### src/rtl/rab_ar_port.sv
// Read-address port in front of one RAB lookup port: holds one AR, forwards it after
// translation or answers it locally with SLVERR beats. Optional macro: RAB_ERR_PATTERN_EN.
module rab_ar_port #(
    parameter int unsigned C_AXI_ID_WIDTH   = 8,
    parameter int unsigned C_AXI_DATA_WIDTH = 64
) (
    input  logic                        s_axi_aclk,
    input  logic                        s_axi_areset,
    input  logic [31:0]                 s_axi_araddr,
    input  logic [C_AXI_ID_WIDTH-1:0]   s_axi_arid,
    input  logic [7:0]                  s_axi_arlen,
    input  logic [2:0]                  s_axi_arsize,
    input  logic                        s_axi_arvalid,
    output logic                        s_axi_arready,
    output logic [C_AXI_DATA_WIDTH-1:0] s_axi_rdata,
    output logic [C_AXI_ID_WIDTH-1:0]   s_axi_rid,
    output logic [1:0]                  s_axi_rresp,
    output logic                        s_axi_rlast,
    output logic                        s_axi_rvalid,
    input  logic                        s_axi_rready,
    output logic [31:0]                 m_axi_araddr,
    output logic [C_AXI_ID_WIDTH-1:0]   m_axi_arid,
    output logic [7:0]                  m_axi_arlen,
    output logic [2:0]                  m_axi_arsize,
    output logic                        m_axi_arvalid,
    input  logic                        m_axi_arready,
    input  logic [C_AXI_DATA_WIDTH-1:0] m_axi_rdata,
    input  logic [C_AXI_ID_WIDTH-1:0]   m_axi_rid,
    input  logic [1:0]                  m_axi_rresp,
    input  logic                        m_axi_rlast,
    input  logic                        m_axi_rvalid,
    output logic                        m_axi_rready,
    output logic [31:0]                 rab_addr,
    output logic [C_AXI_ID_WIDTH-1:0]   rab_id,
    output logic [7:0]                  rab_len,
    output logic [2:0]                  rab_size,
    output logic                        rab_addr_valid,
    output logic                        rab_type,
    output logic                        rab_sent,
    input  logic [31:0]                 rab_out_addr,
    input  logic                        rab_accept,
    input  logic                        rab_drop
);

    localparam logic [1:0] StIdle   = 2'd0;
    localparam logic [1:0] StLookup = 2'd1;
    localparam logic [1:0] StFwd    = 2'd2;
    localparam logic [1:0] StErr    = 2'd3;

`ifdef RAB_ERR_PATTERN_EN
    localparam logic [C_AXI_DATA_WIDTH-1:0] ErrData = {(C_AXI_DATA_WIDTH/32){32'hBADCAB1E}};
`else
    localparam logic [C_AXI_DATA_WIDTH-1:0] ErrData = '0;
`endif

    logic [1:0]                state_q, state_d;
    logic [31:0]               addr_q, addr_d;
    logic [C_AXI_ID_WIDTH-1:0] id_q, id_d;
    logic [7:0]                len_q, len_d;
    logic [2:0]                size_q, size_d;
    logic [31:0]               out_addr_q, out_addr_d;
    logic [7:0]                beat_cnt_q, beat_cnt_d;
    logic                      m_burst_q, m_burst_d;
    logic                      err_active;

    // Error beats only once the downstream burst in flight has drained.
    assign err_active = (state_q == StErr) && !m_burst_q;

    always_comb begin
        state_d    = state_q;
        addr_d     = addr_q;
        id_d       = id_q;
        len_d      = len_q;
        size_d     = size_q;
        out_addr_d = out_addr_q;
        beat_cnt_d = beat_cnt_q;
        m_burst_d  = m_burst_q;

        if (m_axi_rvalid && m_axi_rready) begin
            m_burst_d = !m_axi_rlast;
        end

        case (state_q)
            StIdle: begin
                if (s_axi_arvalid) begin
                    addr_d  = s_axi_araddr;
                    id_d    = s_axi_arid;
                    len_d   = s_axi_arlen;
                    size_d  = s_axi_arsize;
                    state_d = StLookup;
                end
            end
            StLookup: begin
                if (rab_accept) begin
                    out_addr_d = rab_out_addr;
                    state_d    = StFwd;
                end else if (rab_drop) begin
                    beat_cnt_d = len_q;
                    state_d    = StErr;
                end
            end
            StFwd: begin
                if (m_axi_arready) begin
                    state_d = StIdle;
                end
            end
            default: begin
                if (err_active && s_axi_rready) begin
                    if (beat_cnt_q == 8'd0) begin
                        state_d = StIdle;
                    end else begin
                        beat_cnt_d = beat_cnt_q - 8'd1;
                    end
                end
            end
        endcase
    end

    always_ff @(posedge s_axi_aclk or posedge s_axi_areset) begin
        if (s_axi_areset) begin
            state_q    <= StIdle;
            addr_q     <= '0;
            id_q       <= '0;
            len_q      <= '0;
            size_q     <= '0;
            out_addr_q <= '0;
            beat_cnt_q <= '0;
            m_burst_q  <= 1'b0;
        end else begin
            state_q    <= state_d;
            addr_q     <= addr_d;
            id_q       <= id_d;
            len_q      <= len_d;
            size_q     <= size_d;
            out_addr_q <= out_addr_d;
            beat_cnt_q <= beat_cnt_d;
            m_burst_q  <= m_burst_d;
        end
    end

    always_comb begin
        s_axi_arready  = (state_q == StIdle) && !s_axi_areset;
        rab_addr       = addr_q;
        rab_id         = id_q;
        rab_len        = len_q;
        rab_size       = size_q;
        rab_addr_valid = (state_q == StLookup);
        rab_type       = 1'b0;
        m_axi_araddr   = out_addr_q;
        m_axi_arid     = id_q;
        m_axi_arlen    = len_q;
        m_axi_arsize   = size_q;
        m_axi_arvalid  = (state_q == StFwd);
        rab_sent       = (state_q == StFwd) && m_axi_arready;

        if (err_active) begin
            s_axi_rdata  = ErrData;
            s_axi_rid    = id_q;
            s_axi_rresp  = 2'b10;
            s_axi_rlast  = (beat_cnt_q == 8'd0);
            s_axi_rvalid = 1'b1;
            m_axi_rready = 1'b0;
        end else begin
            s_axi_rdata  = m_axi_rdata;
            s_axi_rid    = m_axi_rid;
            s_axi_rresp  = m_axi_rresp;
            s_axi_rlast  = m_axi_rlast;
            s_axi_rvalid = m_axi_rvalid;
            m_axi_rready = s_axi_rready;
        end
    end

endmodule

### config.mk
export PLATFORM = ihp-sg13g2
export DESIGN_NAME = rab_ar_port
export DESIGN_NICKNAME = d
export VERILOG_FILES = /design/src/rtl/rab_ar_port.sv
export SDC_FILE = /design/constraint.sdc
export NUM_CORES = 1
export LEC_CHECK = 0
export BUFFER_PORTS_ARGS = -buffer_cell sg13g2_buf_2
export CAP_MARGIN = 30
export CORE_MARGIN = 20
export CORE_UTILIZATION = 25
export CTS_CLUSTER_DIAMETER = 30
export DETAILED_ROUTE_END_ITERATION = 8
export GPL_TIMING_DRIVEN = 0
export MAX_ROUTING_LAYER = Metal4
export SYNTH_ARGS = -nofsm -noshare
export SYNTH_HDL_FRONTEND = slang
export SYNTH_SLANG_ARGS = --single-unit
### constraint.sdc
create_clock -name s_axi_aclk -period 2.9 [get_ports s_axi_aclk]
set_clock_uncertainty 0.1 [all_clocks]
set_input_delay 0.58 -clock s_axi_aclk [delete_from_list [all_inputs] [get_ports s_axi_aclk]]
set_output_delay 0.58 -clock s_axi_aclk [all_outputs]
set_load 0.02 [all_outputs]
==> reports/metrics.csv <==
metric;value;unit
pins over their fanout limit;1;
Design Area, Final;12100;sq um
hold-critical path depth;2;
Worst R2R Path Depth;8;
synth unique cells;27;
crit start category;flop;
initial antenna violation count;0;
CP max FO;8;
top sig layer;Metal4;
CTS Buf Count;17;
total wire length;26.3;mm
Max-slew headroom;0.835;
post-synthesis mux area share;0.218;
Pre-antenna DRT Iters;6;
Max Cap Viol;0;
RSZ-0062 raised after global routing;no;
Iter 0 DRT Violations;184;
Metal2 Wirelength;15.3;mm
crit path DAT;1.58;ns
footprint of the multi-input gates;2910;sq um
crit-path max cell delay;0.24;ns
core area;30800;sq um
maximum clock path buffer count;2;
hold buffer count at CTS;0;
gpl congestion;0.748;
CTS sink cnt;94;
clock latency on the worst-skew pair;0.30;ns
CTS tree;done;
synthesized cell area;7890;sq um
# setup viols final;0;
fillers;1905;
port buffer count;348;
TNS Setup;0;ns
Cells after Synth;368;
Core Util, Final;0.391;
largest net degree at the start of global routing;17;
worst-margin pin slew;0.413;ns
CTS resizes;0;
Endpoint, Worst Hold;beat_cnt_q[7];
chip width;218;um
Synth area leader;dfrbpq_1;
htree depth;4;
post-synthesis sequential area ratio;0.583;
DPL Wire Length;22.6;mm
hold wc startpoint;beat_cnt_q[7];
Starting Density;0.256;
WL Metal3;10.5;mm
failing checks;max-fanout violations;
total chip power;6.52;mW
peak supply drop;4.59;mV
Crit Reg-Reg Endpoint;beat_cnt_q[0];
critical path type;reg -> out;
largest family of logic cells by synthesized area;multiplexers;
simple-gate share of the synthesized area;0.125;
crit-path cells;nand3b_1 > buf_2 > buf_1 > buf_1 > buf_1 > buf_1 > and2_1 > buf_2;
Area contributors post-synth;dfrbpq_1, mux2_1, and2_1, buf_1, o21ai_1;
Metal4 wire len;504;um
crit path max-delay cell type;dfrbpq_1;
status;finished with violations;
Commonest cells post-synth;mux2_1, dfrbpq_1, and2_1;
Slew Limit Fails;0;
vias in the first global route;4361;
Reg clk slew, reported paths;0.03;ns
Final ANT Viol Nets;0;
Synth top area share;0.583;
final net count;935;
IO Count;350;
Syn Nets;534;
Synth Flop Type;dfrbpq_1;
Cell Rows;46;
clk root buf;buf_8;
routed via count;4052;
TAP cells;0;
global-route wire length before repair;37.2;mm
final hold vios;0;
Worst R2R Setup Slack;1.23;ns
Top cell by count, worst path;buf_1;
die area;47400;sq um
ratio of cells with drive above 1 in the final layout;0.481;
Synthesis Warnings;1;
Reg area;4600;sq um
post-layout min period;2.26;ns
Final period util;0.779;
type of the tightest min-delay check;reg -> reg;
Placed Area;11300;sq um
grt ovf;0;
Area growth, synth to finish;52.8;%
Chip Height;218;um
#FFs+latches synth;94;
mean post-synth cell area;21.4;sq um
number of diodes;0;
compound-cell area share of the yosys netlist;0.0246;
critical path capture point type;primary output;
final hold slack;0.197;ns
xor/xnor cell area share of the yosys netlist;0;
Reg-to-Reg Start;state_q[1];
vias per std cell;5.27;
most frequent cell after synthesis;mux2_1;
per-cell routed wire length;34.2;um
Req. time, crit path;2.22;ns
FMAX;443;MHz
Leak;1270;nW
post-CTS setup repair buffer count;0;
DRC Markers;0;
gr usage total;0.101;
P per Cell Area;541;nW/um^2
## placed cells by master (no fill, tap or decap)
| master | count |
|---|---|
| or3_1 | 1 |
| nand2b_1 | 4 |
| inv_2 | 1 |
| buf_8 | 2 |
| nand4_1 | 2 |
| dfrbpq_1 | 94 |
| a21oi_1 | 3 |
| nor2_1 | 4 |
| and2_1 | 69 |
| tielo | 1 |
| nor4_1 | 2 |
| nor3_1 | 3 |
| buf_16 | 16 |
| nand2_1 | 9 |
| o21ai_1 | 12 |
| buf_2 | 349 |
| or2_1 | 2 |
| a22oi_1 | 3 |
| or4_1 | 1 |
| nand3b_1 | 3 |
| buf_4 | 1 |
| buf_1 | 72 |
| mux2_1 | 95 |
| a21o_1 | 2 |
| nand3_1 | 6 |
| inv_1 | 10 |
| nor2b_1 | 1 |
| nand2b_2 | 1 |
## kinds of logic after synthesis
family / after synthesis
muxes: 95
and+or+nand+nor: 108
other: 1
DFF: 94
buffers and inverters: 50
AOI/OAI and AO/OA: 20
## through the flow
step	std cells	worst slack, ns
2_1_floorplan	368	0.391
4_1_cts	769	0.582
6_report	769	0.641
3_3_place_gp	716	-0.395
3_5_place_dp	750	0.917
5_1_grt	769	0.431
## final cells by class
| cell class | instances | share of cell area |
|---|---|---|
| plain buffers | 41 | 0.0268 |
| tie cells | 1 | 0.000602 |
| clock inverters | 2 | 0.000903 |
| clock buffers | 17 | 0.0622 |
| multi-input cells | 223 | 0.241 |
| flip-flops and latches | 94 | 0.382 |
| repair buffers | 382 | 0.282 |
| inverters | 9 | 0.00421 |
## how the worst max path moves through the flow
stage	slack (ns)	startpoint	cells past startpoint	end
after global placement	-0.39	s_axi_areset	2	rab_addr[12]
after detailed placement	0.92	state_q[1]	8	s_axi_rdata[40]
after floorplan	0.39	s_axi_areset	1	beat_cnt_q[0]
after CTS	0.58	state_q[1]	8	s_axi_rdata[40]
after global routing	0.43	state_q[1]	8	s_axi_rdata[40]
final	0.64	state_q[1]	8	s_axi_rdata[40]
## flip-flops by register name, indices dropped and copies added, names as in the netlist
signal	flops
beat_cnt_q	8
m_axi_araddr	32
m_axi_arid	8
m_axi_arlen	8
m_axi_arsize	3
m_burst_q	1
rab_addr	32
state_q	2
## critical path, delay by kind of cell, from the launching register on
family                 cells  cell delay [ns]
buffers and inverters      6             0.84
and+or+nand+nor            2             0.20
DFF                        1             0.24
## power by group
group	total, mW	switching, mW	internal (mW)
sequential	2.91	0.269	2.64
combinational	2.39	1.24	1.15
clock	1.22	0.395	0.827
total	6.52	1.91	4.61
## metal layers
| metal | up-vias | track usage |
|---|---|---|
| Metal1 | 2103 | - |
| Metal3 | 45 | 0.106 |
| Metal4 | 0 | 0.000740 |
| Metal2 | 1904 | 0.193 |
| Metal5 | - | - |
No activity file was read; power rests on OpenSTA's default activity.
